The PDK used here is IHP SG13G2 with a modified .lib file: the timing, capacitance and power values were changed, while the .lef, .gds and wire RC files are unchanged. All results below are for the modified .lib, and differ from what the original PDK gives.

## config.mk

```make
export PLATFORM = ihp-sg13g2
export DESIGN_NAME = button_conditioner
export DESIGN_NICKNAME = d
export VERILOG_FILES = /design/src/rtl/button_pkg.sv /design/src/rtl/debounce_cell.sv /design/src/rtl/button_conditioner.sv
export SDC_FILE = /design/constraint.sdc
export NUM_CORES = 1
export LEC_CHECK = 0
export BUFFER_PORTS_ARGS = -buffer_cell sg13g2_buf_4
export CAP_MARGIN = 10
export CELL_PAD_IN_SITES_DETAIL_PLACEMENT = 1
export CELL_PAD_IN_SITES_GLOBAL_PLACEMENT = 1
export CORE_MARGIN = 20
export CORE_UTILIZATION = 50
export DETAILED_ROUTE_END_ITERATION = 7
export LIB_FILES = /design/modified/sg13g2_stdcell_typ_1p20V_25C.lib
export PLACE_DENSITY = 0.91
export SLEW_MARGIN = 20
export SYNTH_ARGS = -nofsm -noshare
export SYNTH_HDL_FRONTEND = slang
export SYNTH_HIERARCHICAL = 1
export SYNTH_SLANG_ARGS = --single-unit
```

## constraint.sdc

```tcl
create_clock -name sys_clk -period 3.26 [get_ports sys_clk]
set_input_delay 0.163 -clock sys_clk [delete_from_list [all_inputs] [get_ports sys_clk]]
set_output_delay 0.163 -clock sys_clk [all_outputs]
set_load 0.02 [all_outputs]
```

## src/rtl/button_pkg.sv

```systemverilog
// Shared constants for the button conditioning front end: default timing,
// power FSM encoding and bit positions of the manual-driving buttons.
package button_pkg;

    localparam int TICK_CYCLES_DEF    = 100_000;
    localparam int DEBOUNCE_TICKS_DEF = 20;
    localparam int HOLD_TICKS_DEF     = 1000;

    localparam logic [1:0] ST_IDLE    = 2'b00;
    localparam logic [1:0] ST_PRESSED = 2'b01;
    localparam logic [1:0] ST_LONG    = 2'b10;

    localparam int NUM_MOVE     = 6;
    localparam int BTN_FORWARD  = 0;
    localparam int BTN_BACKWARD = 1;
    localparam int BTN_LEFT     = 2;
    localparam int BTN_RIGHT    = 3;
    localparam int BTN_PLACE    = 4;
    localparam int BTN_DESTROY  = 5;

endpackage

```

## src/rtl/debounce_cell.sv

```systemverilog
// One debounced input: two-flop synchroniser, tick-based persistence counter
// and the accepted (stable) level register.
module debounce_cell
    import button_pkg::*;
#(
    parameter int DEBOUNCE_TICKS = DEBOUNCE_TICKS_DEF
) (
    input  logic sys_clk,
    input  logic rst_n,
    input  logic tick,
    input  logic btn_raw,
    output logic level
);

    localparam int CNT_W = (DEBOUNCE_TICKS > 1) ? $clog2(DEBOUNCE_TICKS) : 1;
    localparam logic [CNT_W-1:0] CNT_LAST = CNT_W'(DEBOUNCE_TICKS - 1);

    logic             meta_reg;
    logic             sync_reg;
    logic             stable_reg;
    logic [CNT_W-1:0] cnt_reg;

    always_ff @(posedge sys_clk or negedge rst_n) begin
        if (!rst_n) begin
            meta_reg   <= 1'b0;
            sync_reg   <= 1'b0;
            stable_reg <= 1'b0;
            cnt_reg    <= '0;
        end else begin
            meta_reg <= btn_raw;
            sync_reg <= meta_reg;
            // Any return to the accepted level restarts the persistence count.
            if (sync_reg == stable_reg) begin
                cnt_reg <= '0;
            end else if (tick) begin
                if (cnt_reg == CNT_LAST) begin
                    stable_reg <= sync_reg;
                    cnt_reg    <= '0;
                end else begin
                    cnt_reg <= cnt_reg + CNT_W'(1);
                end
            end
        end
    end

    assign level = stable_reg;

endmodule

```

## src/rtl/button_conditioner.sv

```systemverilog
// Conditions the power and movement buttons: shared tick prescaler, seven
// debounce cells, rise detectors and the long/short power-press classifier.
module button_conditioner
    import button_pkg::*;
#(
    parameter int TICK_CYCLES    = TICK_CYCLES_DEF,
    parameter int DEBOUNCE_TICKS = DEBOUNCE_TICKS_DEF,
    parameter int HOLD_TICKS     = HOLD_TICKS_DEF
) (
    input  logic                sys_clk,
    input  logic                rst_n,
    input  logic                power_btn_raw,
    input  logic [NUM_MOVE-1:0] move_btn_raw,
    output logic                power_level,
    output logic                power_on_1sec,
    output logic                power_off_pulse,
    output logic [NUM_MOVE-1:0] move_level,
    output logic [NUM_MOVE-1:0] move_rise
);

    localparam int PW = (TICK_CYCLES > 1) ? $clog2(TICK_CYCLES) : 1;
    localparam logic [PW-1:0] PRESC_LAST = PW'(TICK_CYCLES - 1);
    localparam int HW = $clog2(HOLD_TICKS + 1);
    localparam logic [HW-1:0] HOLD_MAX = HW'(HOLD_TICKS);

    logic [PW-1:0]       presc_reg;
    logic                tick;
    logic                pl;
    logic [NUM_MOVE-1:0] move_stable;
    logic [NUM_MOVE-1:0] stable_d_reg;
    logic [NUM_MOVE-1:0] move_rise_reg;
    logic [1:0]          state_reg;
    logic [HW-1:0]       hold_reg;
    logic [HW-1:0]       hold_next;
    logic                power_on_reg;
    logic                power_off_reg;

    always_ff @(posedge sys_clk or negedge rst_n) begin
        if (!rst_n) begin
            presc_reg <= '0;
        end else if (presc_reg == PRESC_LAST) begin
            presc_reg <= '0;
        end else begin
            presc_reg <= presc_reg + PW'(1);
        end
    end

    assign tick = (presc_reg == PRESC_LAST);

    debounce_cell #(
        .DEBOUNCE_TICKS (DEBOUNCE_TICKS)
    ) u_power_cell (
        .sys_clk (sys_clk),
        .rst_n   (rst_n),
        .tick    (tick),
        .btn_raw (power_btn_raw),
        .level   (pl)
    );

    generate
        for (genvar gi = 0; gi < NUM_MOVE; gi++) begin : g_move
            debounce_cell #(
                .DEBOUNCE_TICKS (DEBOUNCE_TICKS)
            ) u_move_cell (
                .sys_clk (sys_clk),
                .rst_n   (rst_n),
                .tick    (tick),
                .btn_raw (move_btn_raw[gi]),
                .level   (move_stable[gi])
            );
        end
    endgenerate

    always_ff @(posedge sys_clk or negedge rst_n) begin
        if (!rst_n) begin
            stable_d_reg  <= '0;
            move_rise_reg <= '0;
        end else begin
            stable_d_reg  <= move_stable;
            move_rise_reg <= move_stable & ~stable_d_reg;
        end
    end

    // Saturating increment keeps hold meaningful even if the press lingers.
    assign hold_next = (hold_reg == HOLD_MAX) ? hold_reg : hold_reg + HW'(1);

    always_ff @(posedge sys_clk or negedge rst_n) begin
        if (!rst_n) begin
            state_reg     <= ST_IDLE;
            hold_reg      <= '0;
            power_on_reg  <= 1'b0;
            power_off_reg <= 1'b0;
        end else begin
            power_on_reg  <= 1'b0;
            power_off_reg <= 1'b0;
            case (state_reg)
                ST_IDLE: begin
                    if (pl) begin
                        hold_reg  <= '0;
                        state_reg <= ST_PRESSED;
                    end
                end
                ST_PRESSED: begin
                    if (tick) begin
                        hold_reg <= hold_next;
                    end
                    // Release wins over a long-press tick landing in the same cycle.
                    if (!pl) begin
                        power_off_reg <= 1'b1;
                        state_reg     <= ST_IDLE;
                    end else if (tick && (hold_next == HOLD_MAX)) begin
                        power_on_reg <= 1'b1;
                        state_reg    <= ST_LONG;
                    end
                end
                ST_LONG: begin
                    if (!pl) begin
                        state_reg <= ST_IDLE;
                    end
                end
                default: begin
                    state_reg <= ST_IDLE;
                end
            endcase
        end
    end

    assign power_level     = pl;
    assign power_on_1sec   = power_on_reg;
    assign power_off_pulse = power_off_reg;
    assign move_level      = move_stable;
    assign move_rise       = move_rise_reg;

endmodule

```

## ihp-sg13g2_excerpts/config.mk

```make
# Some lines of ihp-sg13g2/config.mk
# The design's config.mk overrides what is set with ?=.
export DONT_USE_CELLS += \
sg13g2_lgcp_1 \
sg13g2_sighold \
sg13g2_slgcp_1 \
sg13g2_dfrbp_2
export MIN_ROUTING_LAYER    ?= Metal2
export MAX_ROUTING_LAYER    ?= Metal5
```

## ihp-sg13g2_excerpts/tech.lef

```lef
# Some lines of ihp-sg13g2/lef/sg13g2_tech.lef
LAYER Metal2
  TYPE ROUTING ;
  DIRECTION VERTICAL ;
  PITCH 0.48 ;
  WIDTH 0.20 ;
END Metal2
LAYER Metal3
  TYPE ROUTING ;
  DIRECTION HORIZONTAL ;
  PITCH 0.42 ;
  WIDTH 0.20 ;
END Metal3
LAYER Metal4
  TYPE ROUTING ;
  DIRECTION VERTICAL ;
  PITCH 0.48 ;
  WIDTH 0.20 ;
END Metal4
LAYER Metal5
  TYPE ROUTING ;
  DIRECTION HORIZONTAL ;
  PITCH 0.42 ;
  WIDTH 0.20 ;
END Metal5
# Some lines of ihp-sg13g2/lef/sg13g2_stdcell.lef
SITE CoreSite
  CLASS CORE ;
  SIZE 0.48 BY 3.78 ;
END CoreSite
```

## ihp-sg13g2_excerpts/setRC.tcl

```tcl
# Some lines of ihp-sg13g2/setRC.tcl
# kohm/um and pF/um, for estimates until the routed wires are extracted.
set_layer_rc -layer Metal2 -resistance 2.53519E-03 -capacitance 1.69121E-04
set_layer_rc -layer Metal3 -resistance 1.54329E-03 -capacitance 1.82832E-04
set_layer_rc -layer Metal4 -resistance 6.31424E-04 -capacitance 1.66454E-04
set_layer_rc -layer Metal5 -resistance 6.84051E-04 -capacitance 8.57431E-05
set_wire_rc -signal -resistance 2.07259E-03 -capacitance 1.73072E-04
set_wire_rc -clock -resistance 2.48603E-03 -capacitance 1.44812E-04
```

## ihp-sg13g2_excerpts/modified/cells.lib

```liberty
/* modified .lib (not the original values) */
/* An excerpt, not the whole library; the values are the modified ones that the flow read. It holds,
   for a selection of cell families, the type with the most total area after synthesis of the first
   run. It also covers part of the worst setup path after synthesis of the first run. Some of that
   path's arcs have their delay table, with only the index points near the path's slews and loads.
   Of an arc's conditions, only those that set its delay on the path are kept. The other tables are
   samples, cut to their first index points. Other cells, attributes and tables are omitted. */
/* /design/modified/sg13g2_stdcell_typ_1p20V_25C.lib (modified) */
library (sg13g2_stdcell_typ_1p20V_25C) {
  delay_model : table_lookup;
  capacitive_load_unit (1,pf);
  leakage_power_unit : "1pW";
  time_unit : "1ns";
  voltage_unit : "1V";
  nom_voltage : 1.2;
  power_lut_template (POWER_7x7ds1) {
    variable_1 : input_transition_time;
    variable_2 : total_output_net_capacitance;
  }
  lu_table_template (TIMING_DELAY_7x7ds1) {
    variable_1 : input_net_transition;
    variable_2 : total_output_net_capacitance;
  }
  power_lut_template (passive_POWER_7x1ds1) {
    variable_1 : input_transition_time;
  }
  cell (sg13g2_a21oi_1) {
    area : 9.072;
    cell_leakage_power : 132.793;
    pin (Y) {
      direction : "output";
      function : "!((A1*A2)+B1)";
      timing () {
        related_pin : "A1";
        timing_sense : negative_unate;
        timing_type : combinational;
        cell_rise (TIMING_DELAY_7x7ds1) {
          index_1 ("0.0186, 0.0966");
          index_2 ("0.001, 0.0234");
          values ( \
            "0.045972, 0.175129", \
            "0.0711948, 0.206939" \
          );
        }
      }
    }
    pin (A1) {
      direction : "input";
      capacitance : 0.0029235;
    }
    pin (A2) {
      direction : "input";
      capacitance : 0.00295801;
    }
    pin (B1) {
      direction : "input";
      capacitance : 0.00279194;
    }
  }
  cell (sg13g2_and2_1) {
    area : 9.072;
    cell_leakage_power : 232.561;
    pin (X) {
      direction : "output";
      function : "(A*B)";
      timing () {
        related_pin : "A";
        timing_sense : positive_unate;
        timing_type : combinational;
        cell_rise (TIMING_DELAY_7x7ds1) {
          index_1 ("0.0186, 0.0966, 0.174");
          index_2 ("0.001, 0.0234");
          values ( \
            "0.0861867, 0.175607", \
            "0.128033, 0.218719", \
            "0.155494, 0.247254" \
          );
        }
      }
    }
    pin (A) {
      direction : "input";
      capacitance : 0.00223745;
    }
    pin (B) {
      direction : "input";
      capacitance : 0.00223179;
    }
  }
  cell (sg13g2_buf_2) {
    area : 9.072;
    cell_leakage_power : 272.317;
    pin (X) {
      direction : "output";
      function : "A";
      timing () {
        related_pin : "A";
        timing_sense : positive_unate;
        timing_type : combinational;
        cell_rise (TIMING_DELAY_7x7ds1) {
          index_1 ("0.0186, 0.0966, 0.174, 0.3294, 0.6408");
          index_2 ("0.001, 0.0468, 0.078, 0.1296");
          values ( \
            "0.0841024, 0.189303, 0.254951, 0.362877", \
            "0.140263, 0.247085, 0.31266, 0.420512", \
            "0.1766, 0.285643, 0.35132, 0.459305", \
            "0.229188, 0.344576, 0.409182, 0.516539", \
            "0.301405, 0.431623, 0.495552, 0.601835" \
          );
        }
      }
    }
    pin (A) {
      direction : "input";
      capacitance : 0.00240972;
    }
  }
  cell (sg13g2_dfrbpq_1) {
    area : 48.9888;
    cell_leakage_power : 959.77;
    pin (Q) {
      direction : "output";
      function : "IQ";
      timing () {
        related_pin : "CLK";
        timing_sense : non_unate;
        timing_type : rising_edge;
        cell_rise (TIMING_DELAY_7x7ds1) {
          index_1 ("0.0186, 0.0966, 0.174");
          index_2 ("0.001, 0.0234");
          values ( \
            "0.212584, 0.301316", \
            "0.263681, 0.353195", \
            "0.298591, 0.38794" \
          );
        }
      }
    }
    pin (CLK) {
      direction : "input";
      capacitance : 0.00290816;
      internal_power () {
        rise_power (passive_POWER_7x1ds1) {
          index_1 ("0.0186, 0.0966, 0.174");
          values ( \
            "0.0183377, 0.0176964, 0.0177403" \
          );
        }
      }
    }
    pin (D) {
      direction : "input";
      capacitance : 0.0014906;
    }
    pin (RESET_B) {
      direction : "input";
      capacitance : 0.00534099;
    }
    ff (IQ,IQN) {
      clear : "RESET_B'";
      clocked_on : "CLK";
      next_state : "D";
    }
  }
  cell (sg13g2_inv_1) {
    area : 5.4432;
    cell_leakage_power : 74.9738;
    pin (Y) {
      direction : "output";
      function : "!(A)";
      timing () {
        related_pin : "A";
        timing_sense : negative_unate;
        timing_type : combinational;
        cell_rise (TIMING_DELAY_7x7ds1) {
          index_1 ("0.0186, 0.0966");
          index_2 ("0.001, 0.0234");
          values ( \
            "0.0374278, 0.154512", \
            "0.0724968, 0.23183" \
          );
        }
      }
    }
    pin (A) {
      direction : "input";
      capacitance : 0.00232263;
    }
  }
  cell (sg13g2_mux2_1) {
    area : 18.144;
    cell_leakage_power : 403.996;
    pin (X) {
      direction : "output";
      function : "(!S*A0)+(S*A1)";
      timing () {
        related_pin : "S";
        timing_sense : negative_unate;
        timing_type : combinational;
        when : "(A0 * !A1)";
        cell_fall (TIMING_DELAY_7x7ds1) {
          index_1 ("0.174, 0.3294");
          index_2 ("0.001, 0.0234, 0.039");
          values ( \
            "0.208727, 0.279885, 0.319195", \
            "0.241685, 0.312944, 0.352146" \
          );
        }
      }
    }
    pin (A0) {
      direction : "input";
      capacitance : 0.00286397;
    }
    pin (A1) {
      direction : "input";
      capacitance : 0.00297115;
    }
    pin (S) {
      direction : "input";
      capacitance : 0.00520182;
    }
  }
  cell (sg13g2_nand2_1) {
    area : 7.2576;
    cell_leakage_power : 88.5577;
    pin (Y) {
      direction : "output";
      function : "!(A*B)";
    }
    pin (A) {
      direction : "input";
      capacitance : 0.00282821;
    }
    pin (B) {
      direction : "input";
      capacitance : 0.00291856;
    }
  }
  cell (sg13g2_nand3_1) {
    area : 9.072;
    pin (Y) {
      direction : "output";
      function : "!(A*B*C)";
      timing () {
        related_pin : "C";
        timing_sense : negative_unate;
        timing_type : combinational;
        cell_fall (TIMING_DELAY_7x7ds1) {
          index_1 ("0.3294, 0.6408");
          index_2 ("0.001, 0.0234, 0.039");
          values ( \
            "0.219383, 0.525864, 0.704063", \
            "0.273638, 0.659259, 0.858724" \
          );
        }
      }
    }
    pin (A) {
      direction : "input";
      capacitance : 0.00282217;
    }
    pin (B) {
      direction : "input";
      capacitance : 0.0029493;
    }
    pin (C) {
      direction : "input";
      capacitance : 0.00291959;
    }
  }
  cell (sg13g2_nor4_2) {
    area : 21.7728;
    cell_leakage_power : 444.963;
    pin (Y) {
      direction : "output";
      function : "!(A+B+C+D)";
      timing () {
        related_pin : "D";
        timing_sense : negative_unate;
        timing_type : combinational;
        cell_rise (TIMING_DELAY_7x7ds1) {
          index_1 ("0.3294, 0.6408");
          index_2 ("0.001, 0.0468");
          values ( \
            "0.17082, 0.594515", \
            "0.219253, 0.730343" \
          );
        }
      }
      internal_power () {
        related_pin : "D";
        rise_power (POWER_7x7ds1) {
          index_1 ("0.0186, 0.0966, 0.174");
          index_2 ("0.001, 0.0468, 0.078");
          values ( \
            "0.00984286, 0.0107016, 0.0106807", \
            "0.00941567, 0.0100611, 0.0101675", \
            "0.0097715, 0.00987464, 0.00996956" \
          );
        }
      }
    }
    pin (A) {
      direction : "input";
      capacitance : 0.00518299;
    }
    pin (B) {
      direction : "input";
      capacitance : 0.00514544;
    }
    pin (C) {
      direction : "input";
      capacitance : 0.00510485;
    }
    pin (D) {
      direction : "input";
      capacitance : 0.00498057;
    }
  }
  cell (sg13g2_o21ai_1) {
    area : 9.072;
    cell_leakage_power : 164.632;
    pin (Y) {
      direction : "output";
      function : "!((A1+A2)*B1)";
      timing () {
        related_pin : "A1";
        timing_sense : negative_unate;
        timing_type : combinational;
        cell_rise (TIMING_DELAY_7x7ds1) {
          index_1 ("0.0186, 0.0966, 0.174");
          index_2 ("0.001, 0.0234");
          values ( \
            "0.123657, 0.41371", \
            "0.176394, 0.473659", \
            "0.210685, 0.524965" \
          );
        }
      }
    }
    pin (A1) {
      direction : "input";
      capacitance : 0.00316926;
    }
    pin (A2) {
      direction : "input";
      capacitance : 0.00314016;
    }
    pin (B1) {
      direction : "input";
      capacitance : 0.00301705;
    }
  }
  cell (sg13g2_or3_1) {
    area : 12.7008;
    cell_leakage_power : 192.638;
    pin (X) {
      direction : "output";
      function : "(A+B+C)";
      timing () {
        related_pin : "A";
        timing_sense : positive_unate;
        timing_type : combinational;
        cell_rise (TIMING_DELAY_7x7ds1) {
          index_1 ("0.0186, 0.0966, 0.174");
          index_2 ("0.001, 0.0234");
          values ( \
            "0.100062, 0.204905", \
            "0.163435, 0.268889", \
            "0.20652, 0.313667" \
          );
        }
      }
    }
    pin (A) {
      direction : "input";
      capacitance : 0.002698;
    }
    pin (B) {
      direction : "input";
      capacitance : 0.00262874;
    }
    pin (C) {
      direction : "input";
      capacitance : 0.0024992;
    }
  }
  cell (sg13g2_xnor2_1) {
    area : 14.5152;
    cell_leakage_power : 222.034;
    pin (Y) {
      direction : "output";
      function : "!(A^B)";
      timing () {
        related_pin : "A";
        timing_sense : non_unate;
        timing_type : combinational;
        cell_rise (TIMING_DELAY_7x7ds1) {
          index_1 ("0.0186, 0.0966, 0.174");
          index_2 ("0.001, 0.0234");
          values ( \
            "0.0815942, 0.279622", \
            "0.122907, 0.327875", \
            "0.148571, 0.369551" \
          );
        }
      }
      internal_power () {
        related_pin : "B";
        rise_power (POWER_7x7ds1) {
          index_1 ("0.0186, 0.0966, 0.174");
          index_2 ("0.001, 0.0234");
          values ( \
            "0.0118524, 0.0118032", \
            "0.01135, 0.0115849", \
            "0.0113583, 0.0116057" \
          );
        }
      }
    }
    pin (A) {
      direction : "input";
      capacitance : 0.00567801;
    }
    pin (B) {
      direction : "input";
      capacitance : 0.00513919;
    }
  }
}
```

Results with the modified .lib:
## Use of the excerpt's cells after synthesis of the first run

Cells by type:

| cell | number | area (um2) |
|---|---|---|
| dfrbpq_1 | 99 | 4849.9 |
| xnor2_1 | 24 | 348.4 |
| nor4_2 | 15 | 326.6 |
| mux2_1 | 15 | 272.2 |
| nand2_1 | 34 | 246.8 |
| nand3_1 | 20 | 181.4 |
| a21oi_1 | 19 | 172.4 |
| or3_1 | 8 | 101.6 |
| and2_1 | 10 | 90.7 |
| inv_1 | 16 | 87.1 |
| o21ai_1 | 8 | 72.6 |
| buf_2 | 4 | 36.3 |
| other types (18) | 142 | 1464.0 |
| total | 414 | 8249.9 |

## Worst setup path after synthesis of the first run, arc by arc

No wires, ideal clock.

| launch | value |
|---|---|
| path type | register -> register |
| clock arrival at the launching flip-flop | 0.0000 ns |

Arcs:

| cell | timing arc | transitions | input transition (ns) | fanout | load capacitance (pF) | arc delay (ns) | output arrival (ns) |
|---|---|---|---|---|---|---|---|
| dfrbpq_1 | CLK->Q | rise->rise | 0.0000 | 2 | 0.0080 | 0.2279 | 0.2279 |
| and2_1 | A->X | rise->rise | 0.0596 | 1 | 0.0024 | 0.1140 | 0.3419 |
| buf_2 | A->X | rise->rise | 0.0334 | 6 | 0.0175 | 0.1328 | 0.4747 |
| nand3b_1 | C->Y | rise->fall | 0.0714 | 1 | 0.0024 | 0.1525 | 0.6272 |
| buf_2 | A->X | fall->fall | 0.0929 | 7 | 0.0238 | 0.1903 | 0.8176 |
| nor4_2 | C->Y | fall->rise | 0.0756 | 3 | 0.0088 | 0.2057 | 1.0233 |
| buf_2 | A->X | rise->rise | 0.1879 | 37 | 0.1246 | 0.4540 | 1.4772 |
| nand3_1 | C->Y | rise->fall | 0.3926 | 5 | 0.0179 | 0.4738 | 1.9510 |
| nor4_2 | D->Y | fall->rise | 0.3568 | 1 | 0.0052 | 0.2151 | 2.1661 |
| mux2_1 | S->X | rise->fall | 0.1962 | 1 | 0.0015 | 0.2150 | 2.3812 |

| at the end point | value |
|---|---|
| arrival time | 2.3812 ns |
| data required time | 3.0898 ns |
| slack | 0.7086 ns |

Results with the modified .lib:
==> results.md, run 1 <==
Run status:
- The run finished, with violations left.
- The final reports fail on fanout limit.

Logic synthesis:
- The total of warnings raised by yosys is 10.
- The commonest register cell after synthesis is sg13g2_dfrbpq_1.
- The synthesized netlist devotes 4.396% of its cell area to compound gates.
- The net count after synthesis is 423.
- The portion of synthesized cell area occupied by the leading cell type is 58.79%.
- By area, the combinational part of the netlist is dominated by simple AND/OR/NAND/NOR gates.
- Ranked by instance count, the synthesized netlist is headed by sg13g2_dfrbpq_1, sg13g2_nor2_1, sg13g2_nand2_1.
- After Yosys synthesis, XOR and XNOR cells account for 7.390% of the synthesized area.
- Among all cell types in the netlist, the one instantiated most often is sg13g2_dfrbpq_1.
- Of the total synthesized cell area, the portion taken by AND, OR, NAND and NOR gates is 24.37%.
- Counting every instance in the synthesized netlist gives 414.
- After synthesis, the share of cell area in mux cells is 3.299%.
- The total of flip-flops plus latches after synthesis is 99.
- The share of the Yosys chip area taken by registers is 58.79%.
- The post-synthesis cell type with the largest combined area is sg13g2_dfrbpq_1.
- Sorting the synthesized cells by area gives the leading types as sg13g2_dfrbpq_1, sg13g2_xnor2_1, sg13g2_nor4_2, sg13g2_nor2_1, sg13g2_mux2_1.
- A synthesized cell averages 19.93 um2.
- The synthesized netlist occupies a cell area of 8250 um2.
- The number of distinct library cells after synthesis is 30.

CTS:
- The count of clock tree sinks is 99.
- The TritonCTS clock tree is built.
- The total clock buffers created by CTS is 17.
- The tree is rooted in a sg13g2_buf_4.
- For the worst-skew pair, the clock arrives at the later sink with an insertion delay of 530 ps.
- Post-CTS repair changed the size of 0 cells.
- The clock edge transition at the registers on the reported setup and hold paths is 70 ps.
- The H-tree was split into 4 levels.
- The clock passes through at most 2 buffers.

Placed design:
- The placed instances occupy a cell area of 8744 um2.
- The count of buffers added on input and output ports is 23.
- At the placement stage, the worst setup path has a slack of 291.7 ps.
- The HPWL after detailed placement is 9483 um.
- At the end of routability-driven placement, the weighted congestion stood at 0.4831.

Global routing:
- Global routing finished with a remaining overflow of 0.
- The overall routing resource usage is 7.034%.
- The via count of the first global-routing pass was 3,388.
- The first global-routing pass estimated 22,820 um of wire.
- The initial antenna violation count came to 0.
- The largest net degree at the start of global routing is 17.

Pwr:
- The sum of internal, switching and leakage power is 3.917 mW.
- Internal power comes to 3.573 mW.
- The maximum vdd ir drop is 6.488 mV.
- The fraction of power consumed by combinational cells is 1.2%.
- The power density over cell area is 413.0 nW/um2.
- Registers are responsible for 68.9% of the overall power.
- The fraction of power consumed by the clock network is 29.9%.
- The switching part of the total power is 8.751%.
- The analysis attributes to net switching a power of 0.3427 mW.
- The leakage power summed over all cells is 737.7 nW.

Cells and area:
- The final-layout fill cell count is 966.
- Once layout is done, the placed cells without fillers occupy 9484 um2.
- The count of antenna diodes in the layout is 0.
- The flip-flop count of the largest register, all copies and words added is 30.
- In the final layout, the share of cells above drive strength 1 is 15.37%.
- The layout overhead on the synthesized area is 14.95%.
- After the last flow step, the layout net total stands at 499.
- Summing all multi-input logic gate instances after layout gives 3255 um2.
- In the final layout, flip-flops and latches occupy 4850 um2.

Timing:
- Hold timing on the final database bottoms out at a slack of 278.0 ps.
- The maximum achievable frequency is 334.7 MHz.
- Setup violations remaining at the end of the flow were counted as 0.
- The number of pins with negative max-slew slack in the final report came to 0.
- For the pin with the worst max-slew slack, the measured transition is 521.0 ps.
- The final-report hold violation count came to 0.
- In this run the tightest slew margin relative to its limit is 79.22%.
- For the final database, setup skew stands at 10.34 ps.
- Setup repair after global routing left no endpoint under its margin.
- The post-route clock period utilization is 91.66%.
- The number of max-fanout violations in the final report is 1.
- In the post-route analysis, the smallest setup slack over all paths is 271.9 ps.
- The final critical path time including I/O delays and setup is 2988 ps.
- The sum of negative setup slack is 0 ps.

Die:
- The area enclosed by the die boundary is 28,380 um2.
- After floorplanning, the core was sized to cover 15,990 um2.
- After floorplanning, the core was divided into 33 placement rows.
- The die width is 168.5 um.
- The number of tapcells is 0.
- The number of I/O pins is 24.
- For this configuration, the core starts out at a cell density of 51.61%.
- The vertical die dimension is 168.5 um.

Job:
- The max-cap check violation count is 0.

Setup path:
- The arrival time at the worst endpoint is 3290 ps.
- At the worst endpoint, the required time is 3560 ps.
- The reg2reg setup slack is 270 ps.
- In this run the worst path has a maximum fanout of 6.
- The worst reg-to-reg path cell count is 8.
- STA classifies the critical path startpoint as a register.
- The capturing element type of the critical path is a register.
- The worst register-to-register path ends at g_move[2].u_move_cell/cnt_reg[3].
- The critical path starts at presc_reg[1].
- The critical register-to-register path startpoint is presc_reg[1].
- The setup path with the least slack is of type register to register.

Routing:
- The number of nets with antenna violations after routing is 0.
- After detailed routing, the average wire length per cell comes to 28.32 um.
- The number of iterations in the first detailed-routing pass is 4.
- In this run, the number of DRC markers left after iteration 0 of detailed routing was 94.
- In the routed design, unresolved DRC markers number 0.
- The ratio of routed vias to standard cells is 6.505.
- The total wirelength of the detailed-routed design is 14,190 um.
- Summing over every cut layer, the via total after detailed routing is 3,259.

Worst hold path:
- The path class of the tightest hold or removal check is register to register.
- The worst hold path cell count is 0.
- The worst hold path terminates at g_move[0].u_move_cell/sync_reg.
- The origin of the worst min-delay path is g_move[0].u_move_cell/meta_reg.
==> worst max path at each step <==
stage                                  endpoint
2_1_floorplan                u_power_cell/level
3_3_place_gp            u_power_cell/cnt_reg[3]
3_5_place_dp   g_move[2].u_move_cell/cnt_reg[3]
4_1_cts        g_move[2].u_move_cell/cnt_reg[3]
5_1_grt        g_move[2].u_move_cell/cnt_reg[3]
6_report       g_move[2].u_move_cell/cnt_reg[3]
==> timing repair <==
| item | in CTS | in global routing |
|---|---|---|
| hold buffers | 8 | 0 |
| endpoints found under the hold margin | 10 | 0 |
| setup buffers | 0 | 4 |
| setup endpoints to repair | 0 | 3 |
==> power groups by stage <==
stage	sequential, mW	clock, mW	combinational, mW
final	2.70	1.17	0.0466
after global routing	2.69	1.24	0.0502
after CTS	2.70	1.18	0.0468
after detailed placement	2.75	0	0.0374
after global placement	2.75	0	0.0361
after floorplan	2.75	0	0.00471
==> worst max-delay path, stage by stage (launching register included) <==
cell and delay, ps:
sg13g2_dfrbpq_1 320, sg13g2_and4_1 260, sg13g2_nand2_1 270, sg13g2_nor4_2 400
sg13g2_buf_1 350, sg13g2_buf_1 330, sg13g2_nand4_1 360, sg13g2_xor2_1 250
sg13g2_nor2_1 230
==> logic make-up (layout without fill, tap and decap cells) <==
kind of cell | Yosys count | in the layout
xor+xnor | 42 | 42
mux | 15 | 15
simple gates | 198 | 198
compound gates | 37 | 37
buf+inv | 23 | 110
flops | 99 | 99
==> per-stage QoR <==
stage / utilization [%] / std cells
2_1_floorplan: - / 414
3_3_place_gp: 54.69 / 459
3_5_place_dp: 54.69 / 459
4_1_cts: 59.14 / 497
5_1_grt: 59.32 / 501
6_report: 59.32 / 501
==> layout make-up <==
cell class	instances	share of cell area (%)
Timing Repair Buffer	64	7.500
Clock buffer	30	6.122
Multi-Input combinational cell	292	34.32
Sequential cell	99	51.14
Inverter	16	0.9183
==> routing by layer <==
layer | track usage [%] | up-vias | part of all wire [%] | routed length (um)
Metal5 | 0 | - | 0 | 0
Metal4 | 0 | 0 | 2.1 | 291
Metal3 | 8.929 | 56 | 36 | 5095
Metal2 | 20.68 | 1510 | 62 | 8802
Metal1 | - | 1693 | - | -
==> cells in the final DEF, fill, tap and decap left out, drive strengths merged, types with 16 or more instances in the layout <==
| master | synthesis | final |
|---|---|---|
| inv | 16 | 16 |
| xor2 | 18 | 18 |
| buf | 7 | 86 |
| nor2 | 40 | 40 |
| xnor2 | 24 | 24 |
| nor2b | 16 | 16 |
| nand3 | 20 | 20 |
| a21oi | 19 | 19 |
| nor4 | 16 | 16 |
| nand2 | 34 | 34 |
| nand4 | 17 | 17 |
| nor3 | 17 | 17 |
| dfrbpq | 99 | 99 |
Power figures use the tool's default switching activity.
==> run 2: changes to the inputs <==
--- a/config.mk
+++ b/config.mk
@@ -13,9 +13,8 @@
 export CORE_UTILIZATION = 50
 export DETAILED_ROUTE_END_ITERATION = 7
 export LIB_FILES = /design/modified/sg13g2_stdcell_typ_1p20V_25C.lib
-export PLACE_DENSITY = 0.91
+export PLACE_DENSITY = 0.92
 export SLEW_MARGIN = 20
 export SYNTH_ARGS = -nofsm -noshare
 export SYNTH_HDL_FRONTEND = slang
-export SYNTH_HIERARCHICAL = 1
 export SYNTH_SLANG_ARGS = --single-unit
Results with the modified .lib:
==> run 2 against run 1 <==
Design area shrank 1.2%. Sequential share of layout area grew 0.61 points. The flow still finishes with violations (fanout limit). Critical endpoint is now g_move[0].u_move_cell.cnt_reg[2]. Count of clock-buffer cells in the layout is the same. Critical path type unchanged. Register-to-register slack gained 180 ps. Worst setup slack gained 180 ps. Global-route usage is essentially flat. Synthesized cell count grew 10%. Die area grew 2.3%. Hold slack lost 1.6 ps.
==> results.md, run 2 <==
Timing:
- The slew at the pin closest to its max-slew limit was 668.5 ps (+147.5 ps).
- The number of max-fanout violations in the final report is 1 (unchanged).
- The worst slew slack as a fraction of its limit was 73.34% (-5.9 points).
- The sum of negative setup slack was 0 ps (unchanged).
- The post-route clock period utilization was 86.21% (-5.4 points).
- The maximum achievable frequency is 355.8 MHz (+6.3%).
- The final critical path time including I/O delays and setup is 2810 ps (-177.7 ps).
- The number of endpoints failing setup at the final stage is 0 (unchanged).
- The final-report hold violation count is 0 (unchanged).
- The final clock skew is 10.71 ps (+0.3696 ps).
- Setup repair after global routing left no endpoint under its margin.
- The number of pins with negative max-slew slack in the final report is 0 (unchanged).

Pwr:
- The leakage power summed over all cells is 770.5 nW (+4.4%).
- The maximum vdd ir drop is 3.176 mV (-51%).
- The power density over cell area is 417.7 nW/um2 (+1.1%).

Cells and area:
- From synthesis to final layout, the design area changed by 10.32%.
- The number of nets at the end of the flow is 507 (+1.6%).
- The final-layout fill cell count was 998 (+3.3%).
- Leaving out fill and tap cells, the most frequent cells in the layout are sg13g2_dfrbpq_1, sg13g2_buf_4, sg13g2_a21oi_1, sg13g2_nor2_1, sg13g2_nand4_1.
- The library cell used most frequently in the layout, excluding fill and tap cells, is sg13g2_dfrbpq_1.
- The flip-flop count of the largest register, all copies and words added is 30 (unchanged).
- The share of cells above drive strength 1 is 11.00% (-4.4 points).
- The post-route standard cell area excluding fillers came to 9371 um2 (-1.2%).
- The count of antenna diodes in the layout was 0 (unchanged).

Setup path:
- The largest incremental delay on the critical path was 480 ps (+80 ps).
- The highest-delay cell along the critical path is sg13g2_nor4_2.
- The arrival time at the worst endpoint is 3170 ps (-120 ps).
- The required time of the critical path is 3620 ps (+60 ps).
- The most frequent cell on the critical path is sg13g2_buf_1.
- The worst reg-to-reg path cell count is 7 (-1).
- STA classifies the critical path endpoint as a register.
- Traced cell by cell, the critical path runs through nand2b_2, nor4_2, buf_1, nand3_1, buf_1, or4_1, a21oi_1.
- The number of buffers and inverters on the critical path is 2 (unchanged).
- The worst setup path is launched from a register.
- The end of the worst register-to-register path is g_move[0].u_move_cell.cnt_reg[2].
- The reg2reg setup slack is 450 ps (+180 ps).
- The largest driver fanout on the critical path is 8 (+2).
- On the critical path the largest part of the delay comes from simple AND/OR/NAND/NOR gates.
- The critical register-to-register path startpoint is presc_reg[5].
- The category of the critical setup timing path is register to register.

Die:
- The die width is 170.3 um (+1.1%).
- The vertical die dimension is 170.3 um (+1.1%).
- The area enclosed by the die boundary is 29,020 um2 (+2.3%).
- The core region area is 16,230 um2 (+1.5%).
- The number of I/O pins is 24 (unchanged).
- The site row count came to 33 (unchanged).
- The starting density of the core is 52.35% (+0.75 points).
- The number of tapcells is 0 (unchanged).

CTS:
- The number of buffers on the longest clock path is 2 (unchanged).
- The source-to-sink clock delay at the later pin of the worst-skew pair is 540 ps (about the same).
- The root cell of the clock tree is sg13g2_buf_4.
- The H-tree level count is 4 (unchanged).
- The clock edge transition at the registers on the reported setup and hold paths is 60 ps (about the same).
- The count of clock tree sinks came to 99 (unchanged).
- The buffer count from post-CTS setup fixing is 0 (unchanged).
- TritonCTS built the clock tree.
- The total clock buffers created by CTS came to 17 (unchanged).

Global routing:
- The overall routing resource usage is 7.030% (about the same).
- The initial antenna violation count is 0 (unchanged).
- The global-route wire length before repair was 23,320 um (+2.2%).
- The largest net degree at the start of global routing is 17 (unchanged).
- The residual overflow from global routing came to 0 (unchanged).
- The via count of the first global-routing pass came to 3,586 (+5.8%).

Worst hold path:
- The tightest min-delay check is of the register to register type.
- The worst hold path cell count is 0 (unchanged).
- The path with the worst hold slack has its endpoint at g_move[3].u_move_cell.sync_reg.
- The origin of the worst min-delay path is g_move[3].u_move_cell.meta_reg.

Routing:
- The detailed-route wire length per cell is 28.06 um (-0.93%).
- The count of vias placed by the detailed router was 3,405 (+4.5%).
- The number of iterations in the first detailed-routing pass was 4 (unchanged).
- The number of violations reported at the end of detailed-routing iteration 0 is 227 (+140%).
- The total wirelength of the detailed-routed design is 14,280 um (+0.65%).
- The number of remaining DRC errors is 0 (unchanged).
- The number of nets with antenna violations after routing is 0 (unchanged).
- The ratio of routed vias to standard cells is 6.690 (+2.8%).

Logic synthesis:
- The post-synthesis average cell area was 18.59 um2 (-6.7%).
- Ranked by instance count, the synthesized netlist is headed by sg13g2_dfrbpq_1, sg13g2_a21oi_1, sg13g2_nor2_1.
- The sequential element share of the synthesized area is 57.09% (-1.7 points).
- The net count after synthesis is 466 (+10%).
- The total of flip-flops plus latches after synthesis was 99 (unchanged).
- The total of warnings raised by yosys is 1 (-9).
- The number of distinct library cells after synthesis came to 31 (+3.3%).
- Yosys attributes the largest share of cell area to sg13g2_dfrbpq_1, sg13g2_xnor2_1, sg13g2_nand4_1, sg13g2_a21oi_1, sg13g2_mux2_1.
- For this run, the leading register cell type out of synthesis is sg13g2_dfrbpq_1.
- The portion of synthesized cell area occupied by the leading cell type came to 57.09% (-1.7 points).
- The post-synthesis cell type with the largest combined area is sg13g2_dfrbpq_1.
- The synthesized instance count is 457 (+10%).
- The mapped cell area came to 8495 um2 (+3.0%).
- sg13g2_dfrbpq_1 is the most common cell in the netlist.

Placed design:
- The final RePlAce weighted congestion was 0.4725 (-2.2%).
- The number of input and output port buffers inserted is 23 (unchanged).
- The half-perimeter wire length after placement is 10,110 um (+6.6%).
- The placement-stage cell area came to 8660 um2 (-0.95%).

Run status:
- The final reports fail on fanout limit.
- The flow ran to the end, but the final reports show violations.

Job:
- The max-cap check violation count is 0 (unchanged).
## run 2: changes by cell type after synthesis, sizes merged, moves of 12 or more
cell    previous run  this run
a21oi             19        34
nor4              16         3
buf                7        37
nand2b             2        16
nand4             17        29
o21ai              8        23
nand2             34        19
## run 2: layout make-up
| cell class | instances | area, um2 | share of cell area (%) |
|---|---|---|---|
| sequential | 99 | 4850 | 51.75 |
| inverter | 27 | 147.0 | 1.568 |
| clock buffer | 30 | 580.6 | 6.196 |
| multi-input combinational | 294 | 3126 | 33.36 |
| timing repair buffer | 59 | 667.7 | 7.125 |
## run 2: where the power goes
part           internal (mW)  total [mW]  switching (mW)
combinational         0.0225      0.0450          0.0224
sequential              2.70        2.70         0.00244
clock                  0.853        1.17           0.316
total                   3.57        3.91           0.341
## run 2: cells by family (layout without fill, tap and decap cells)
group	Yosys count	after routing	synth area share, %
muxes	17	17	3.631
DFF	99	99	57.09
buffers and inverters	64	116	6.109
xor gates and xnor gates	30	30	5.126
AOI/OAI and AO/OA	64	64	7.155
and+or+nand+nor	183	183	20.89
## run 2: metrics by stage
step | setup slack (ps) | util [%] | power, mW | instances | hold slack (ps)
finish | 449.6 | 57.75 | 3.914 | 509 | 276.4
detailed placement | 447.4 | 53.37 | 2.786 | 471 | 254.2
global placement | 572.4 | 53.37 | 2.785 | 471 | 253.9
global route | 179.9 | 57.75 | 3.970 | 509 | 269.5
CTS | 399.1 | 57.75 | 3.927 | 509 | 277.2
floorplan | 1397 | - | 2.756 | 457 | 206.8
## run 2: worst max-delay path by stage
stage | from | to | depth (start not counted)
6_report | presc_reg[5] | g_move[0].u_move_cell.cnt_reg[2] | 7
5_1_grt | presc_reg[9] | g_move[0].u_move_cell.cnt_reg[2] | 7
4_1_cts | presc_reg[5] | g_move[0].u_move_cell.cnt_reg[2] | 7
3_5_place_dp | presc_reg[5] | g_move[0].u_move_cell.cnt_reg[2] | 7
3_3_place_gp | presc_reg[5] | g_move[0].u_move_cell.cnt_reg[2] | 7
2_1_floorplan | presc_reg[1] | g_move[1].u_move_cell.cnt_reg[2] | 9
## run 2: repair_timing
action	4_1_cts	5_1_grt
gates resized for setup	0	0
hold buffers	8	0
hold endpoints to repair	8	0
## run 2: per-layer routing
| layer | vias up | global-route usage (%) | routed length, um |
|---|---|---|---|
| Metal1 | 1737 | - | - |
| Metal2 | 1575 | 19.61 | 8258 |
| Metal3 | 91 | 9.355 | 5431 |
| Metal5 | - | 0.01228 | 19 |
| Metal4 | 2 | 0.4597 | 572 |
==> run 3: changes to the inputs <==
--- a/config.mk
+++ b/config.mk
@@ -5,12 +5,13 @@
 export SDC_FILE = /design/constraint.sdc
 export NUM_CORES = 1
 export LEC_CHECK = 0
+export ABC_AREA = 1
 export BUFFER_PORTS_ARGS = -buffer_cell sg13g2_buf_4
 export CAP_MARGIN = 10
 export CELL_PAD_IN_SITES_DETAIL_PLACEMENT = 1
 export CELL_PAD_IN_SITES_GLOBAL_PLACEMENT = 1
 export CORE_MARGIN = 20
-export CORE_UTILIZATION = 50
+export CORE_UTILIZATION = 49
 export DETAILED_ROUTE_END_ITERATION = 7
 export LIB_FILES = /design/modified/sg13g2_stdcell_typ_1p20V_25C.lib
 export PLACE_DENSITY = 0.92
Results with the modified .lib:
==> run 3 against run 2 <==
The flow still finishes with violations (fanout limit). Design area decreased by 2.5%. Global-route usage down 0.30 points. Core utilization decreased by 0.36 points. Flip-flop and latch count did not move. Final cell count rose by 5.1%. Die area decreased by 2.9%.
==> results.md, run 3 <==
Setup path:
- The arrival time at the worst endpoint is 3190 ps (+20 ps).
- The largest incremental delay on the critical path came to 510 ps (+30 ps).
- The largest driver fanout on the critical path came to 8 (unchanged).
- Counting stages on the worst path, the most repeated cell is sg13g2_inv_1.
- The startpoint class of the critical path is a register.
- The capturing element type of the critical path is a register.
- The highest-delay cell along the critical path is sg13g2_nand2b_1.
- By startpoint and endpoint, the worst setup path is classified as register to register.
- The required time of the critical path is 3610 ps (about the same).
- Walking the worst path, the cells encountered are inv_1, nor4_1, nand4_1, nand2b_1, nor2_2, nor2_2, nor3_2, nor2_1, inv_1, nand3_1, inv_1.

Timing:
- The final-report hold violation count is 0 (unchanged).
- The number of endpoints failing setup at the final stage is 0 (unchanged).
- The slew at the pin closest to its max-slew limit is 445.5 ps (-222.9 ps).
- The final critical path time including I/O delays and setup is 2835 ps (+24.19 ps).
- The worst slew slack as a fraction of its limit came to 82.23% (+8.9 points).
- The sum of negative setup slack is 0 ps (unchanged).
- The final clock skew is 3.320 ps (-7.390 ps).
- The post-route clock period utilization is 86.95% (+0.74 points).
- The number of max-fanout violations in the final report was 1 (unchanged).
- The minimum setup slack in the final design is 425.4 ps (-24.19 ps).
- The maximum achievable frequency was 352.8 MHz (-0.85%).
- The number of pins with negative max-slew slack in the final report is 0 (unchanged).
- Setup repair after global routing left no endpoint under its margin.

Routing:
- The count of vias placed by the detailed router came to 3,290 (-3.4%).
- The number of iterations in the first detailed-routing pass is 4 (unchanged).
- The detailed-route wire length per cell was 25.06 um (-11%).
- The ratio of routed vias to standard cells is 6.150 (-8.1%).
- The number of remaining DRC errors is 0 (unchanged).
- The number of nets with antenna violations after routing is 0 (unchanged).
- The total wirelength of the detailed-routed design is 13,410 um (-6.1%).
- The number of violations reported at the end of detailed-routing iteration 0 came to 139 (-39%).

Placed design:
- The final RePlAce weighted congestion is 0.4879 (+3.3%).
- The half-perimeter wire length after placement came to 9705 um (-4.0%).
- The placement-stage cell area is 8430 um2 (-2.7%).
- The number of input and output port buffers inserted came to 23 (unchanged).
- The setup slack after placement is 451.7 ps (+4.247 ps).

Cells and area:
- The count of antenna diodes in the layout is 0 (unchanged).
- In the layout the commonest cells are sg13g2_dfrbpq_1, sg13g2_inv_1, sg13g2_nor2_1, sg13g2_buf_4, sg13g2_nor3_1.
- The number of nets at the end of the flow is 533 (+5.1%).
- The flip-flop count of the largest register, all copies and words added is 30 (unchanged).
- The post-route standard cell area excluding fillers is 9141 um2 (-2.5%).
- The share of cells above drive strength 1 is 12.52% (+1.5 points).
- The layout overhead on the synthesized area is 14.11%.
- Leaving out fill and tap cells, the most frequent cell in the layout is sg13g2_dfrbpq_1.

Logic synthesis:
- The mapped cell area was 8011 um2 (-5.7%).
- The portion of synthesized cell area occupied by the leading cell type was 60.55% (+3.5 points).
- The net count after synthesis was 470 (+0.86%).
- The commonest register cell after synthesis is sg13g2_dfrbpq_1.
- The post-synthesis cell type with the largest combined area is sg13g2_dfrbpq_1.
- The post-synthesis average cell area is 17.38 um2 (-6.5%).
- The total of warnings raised by yosys was 1 (unchanged).
- The total of flip-flops plus latches after synthesis was 99 (unchanged).
- The sequential element share of the synthesized area was 60.55% (+3.5 points).
- The synthesized instance count is 461 (+0.88%).
- The number of distinct library cells after synthesis is 28 (-9.7%).
- By area the synthesized netlist is led by sg13g2_dfrbpq_1, sg13g2_nor2_1, sg13g2_inv_1, sg13g2_nor3_1, sg13g2_xor2_1.
- The dominant cell by count in the synthesized netlist is sg13g2_dfrbpq_1.
- Ranked by instance count, the synthesized netlist is headed by sg13g2_dfrbpq_1, sg13g2_inv_1, sg13g2_nor2_1.

CTS:
- The count of clock tree sinks was 99 (unchanged).
- The TritonCTS clock tree is built.
- The source-to-sink clock delay at the later pin of the worst-skew pair was 520 ps (-20 ps).
- The H-tree level count is 4 (unchanged).
- The clock edge transition at the registers on the reported setup and hold paths came to 60 ps (about the same).
- The total clock buffers created by CTS is 17 (unchanged).
- The number of buffers on the longest clock path is 2 (unchanged).
- The cell sitting at the root of the clock tree is a sg13g2_buf_4.
- The buffer count from post-CTS setup fixing came to 0 (unchanged).

Pwr:
- The maximum vdd ir drop was 3.293 mV (+3.7%).
- The leakage power summed over all cells is 751.8 nW (-2.4%).
- The power density over cell area is 428.0 nW/um2 (+2.5%).

Die:
- The area enclosed by the die boundary is 28,180 um2 (-2.9%).
- The core region area is 15,930 um2 (-1.8%).
- The vertical die dimension is 167.9 um (-1.5%).
- The starting density of the core came to 50.30% (-2.1 points).
- The die width is 167.9 um (-1.5%).
- The number of tapcells is 0 (unchanged).
- The number of I/O pins came to 24 (unchanged).
- The site row count came to 33 (unchanged).

Global routing:
- The via count of the first global-routing pass is 3,518 (-1.9%).
- The residual overflow from global routing is 0 (unchanged).
- The overall routing resource usage is 6.730% (-0.30 points).
- The global-route wire length before repair came to 22,220 um (-4.7%).
- The initial antenna violation count is 0 (unchanged).
- The fraction of Metal2 tracks used by global routing was 18.51% (-1.1 points).
- The global-route Metal3 utilization is 9.384% (+0.029 points).
- The global routing stage identified its most utilized layer as Metal2.
- The largest net degree at the start of global routing is 17 (unchanged).
- The Metal4 usage is 0.1778% (-0.28 points).

Run status:
- The final reports fail on fanout limit.
- The run finished, with violations left.

Job:
- The max-cap check violation count is 0 (unchanged).

Worst hold path:
- The type of the most critical hold path is register to register.
run 3: cell count changes after synthesis, moves of 13 or more:
cell | before | now
sg13g2_inv_1 | 27 | 85
sg13g2_nor2_1 | 31 | 70
sg13g2_nand4_1 | 29 | 4
sg13g2_a22oi_1 | 0 | 18
sg13g2_nor3_1 | 7 | 25
sg13g2_buf_1 | 24 | 7
sg13g2_o21ai_1 | 23 | 6
sg13g2_nand2b_1 | 15 | 2
run 3: critical path: cells and delay by family, from the launching register on:
family | cells | cell delay [ps]
buffers and inverters | 3 | 370
DFF | 1 | 300
and+or+nand+nor | 8 | 2000
run 3: cell type report:
class                      instances  area (um2)
clock buffer                      30       580.6
fill                            1027        6786
inverter                          87       477.2
multi-input combinational        264        2591
sequential                        99        4850
timing repair buffer              55       642.3
run 3: logic make-up (layout without fill, tap and decap cells):
kind of cell    count (synthesis)  after routing  synth area share [%]
flops                          99             99                 60.55
xor+xnor                       27             27                 4.893
buf+inv                        98            172                 7.113
compound gates                 49             49                 6.130
mux                             6              6                 1.359
simple gates                  182            182                 19.96
run 3: path summary, 6_finish.rpt:
check | endpoint | slack (ps) | cells after the start | startpoint
worst max register to register | hold_reg[7] | 430 | 11 | presc_reg[10]
worst min register to register | g_move[2].u_move_cell.sync_reg | 280 | 0 | g_move[2].u_move_cell.meta_reg
worst min-delay path | g_move[2].u_move_cell.sync_reg | 280 | 0 | g_move[2].u_move_cell.meta_reg
max in group asynchronous | power_on_1sec | 1740 | 5 | rst_n
min in group asynchronous | g_move[4].u_move_cell.cnt_reg[1] | 510 | 2 | rst_n
worst max-delay path | hold_reg[7] | 430 | 11 | presc_reg[10]
run 3: layer usage:
metal / wire length [um] / share of wire, % / vias up
Metal5: 0 / 0 / -
Metal4: 321 / 2.4 / 0
Metal3: 5118 / 38 / 54
Metal2: 7967 / 59 / 1543
Metal1: - / - / 1693
run 3: through the flow:
| step | utilization, % | total power, mW | hold slack [ps] | instances |
|---|---|---|---|---|
| 6_report | 57.39 | 3.912 | 275.5 | 535 |
| 5_1_grt | 57.39 | 3.974 | 283.1 | 535 |
| 4_1_cts | 57.39 | 3.928 | 277.3 | 535 |
| 3_5_place_dp | 52.93 | 2.795 | 254.2 | 497 |
| 3_3_place_gp | 52.93 | 2.794 | 253.0 | 497 |
| 2_1_floorplan | - | 2.764 | 206.8 | 461 |
run 3: what timing repair did:
action                                 CTS  global route
resized for setup                        0             0
hold buffers                             8             0
endpoints found under the hold margin    9             0
run 3: report_power, final:
| part | internal (mW) | switching (mW) | total (mW) |
|---|---|---|---|
| clock network | 0.851 | 0.305 | 1.16 |
| logic | 0.0283 | 0.0265 | 0.0549 |
| registers | 2.70 | 0.00229 | 2.70 |
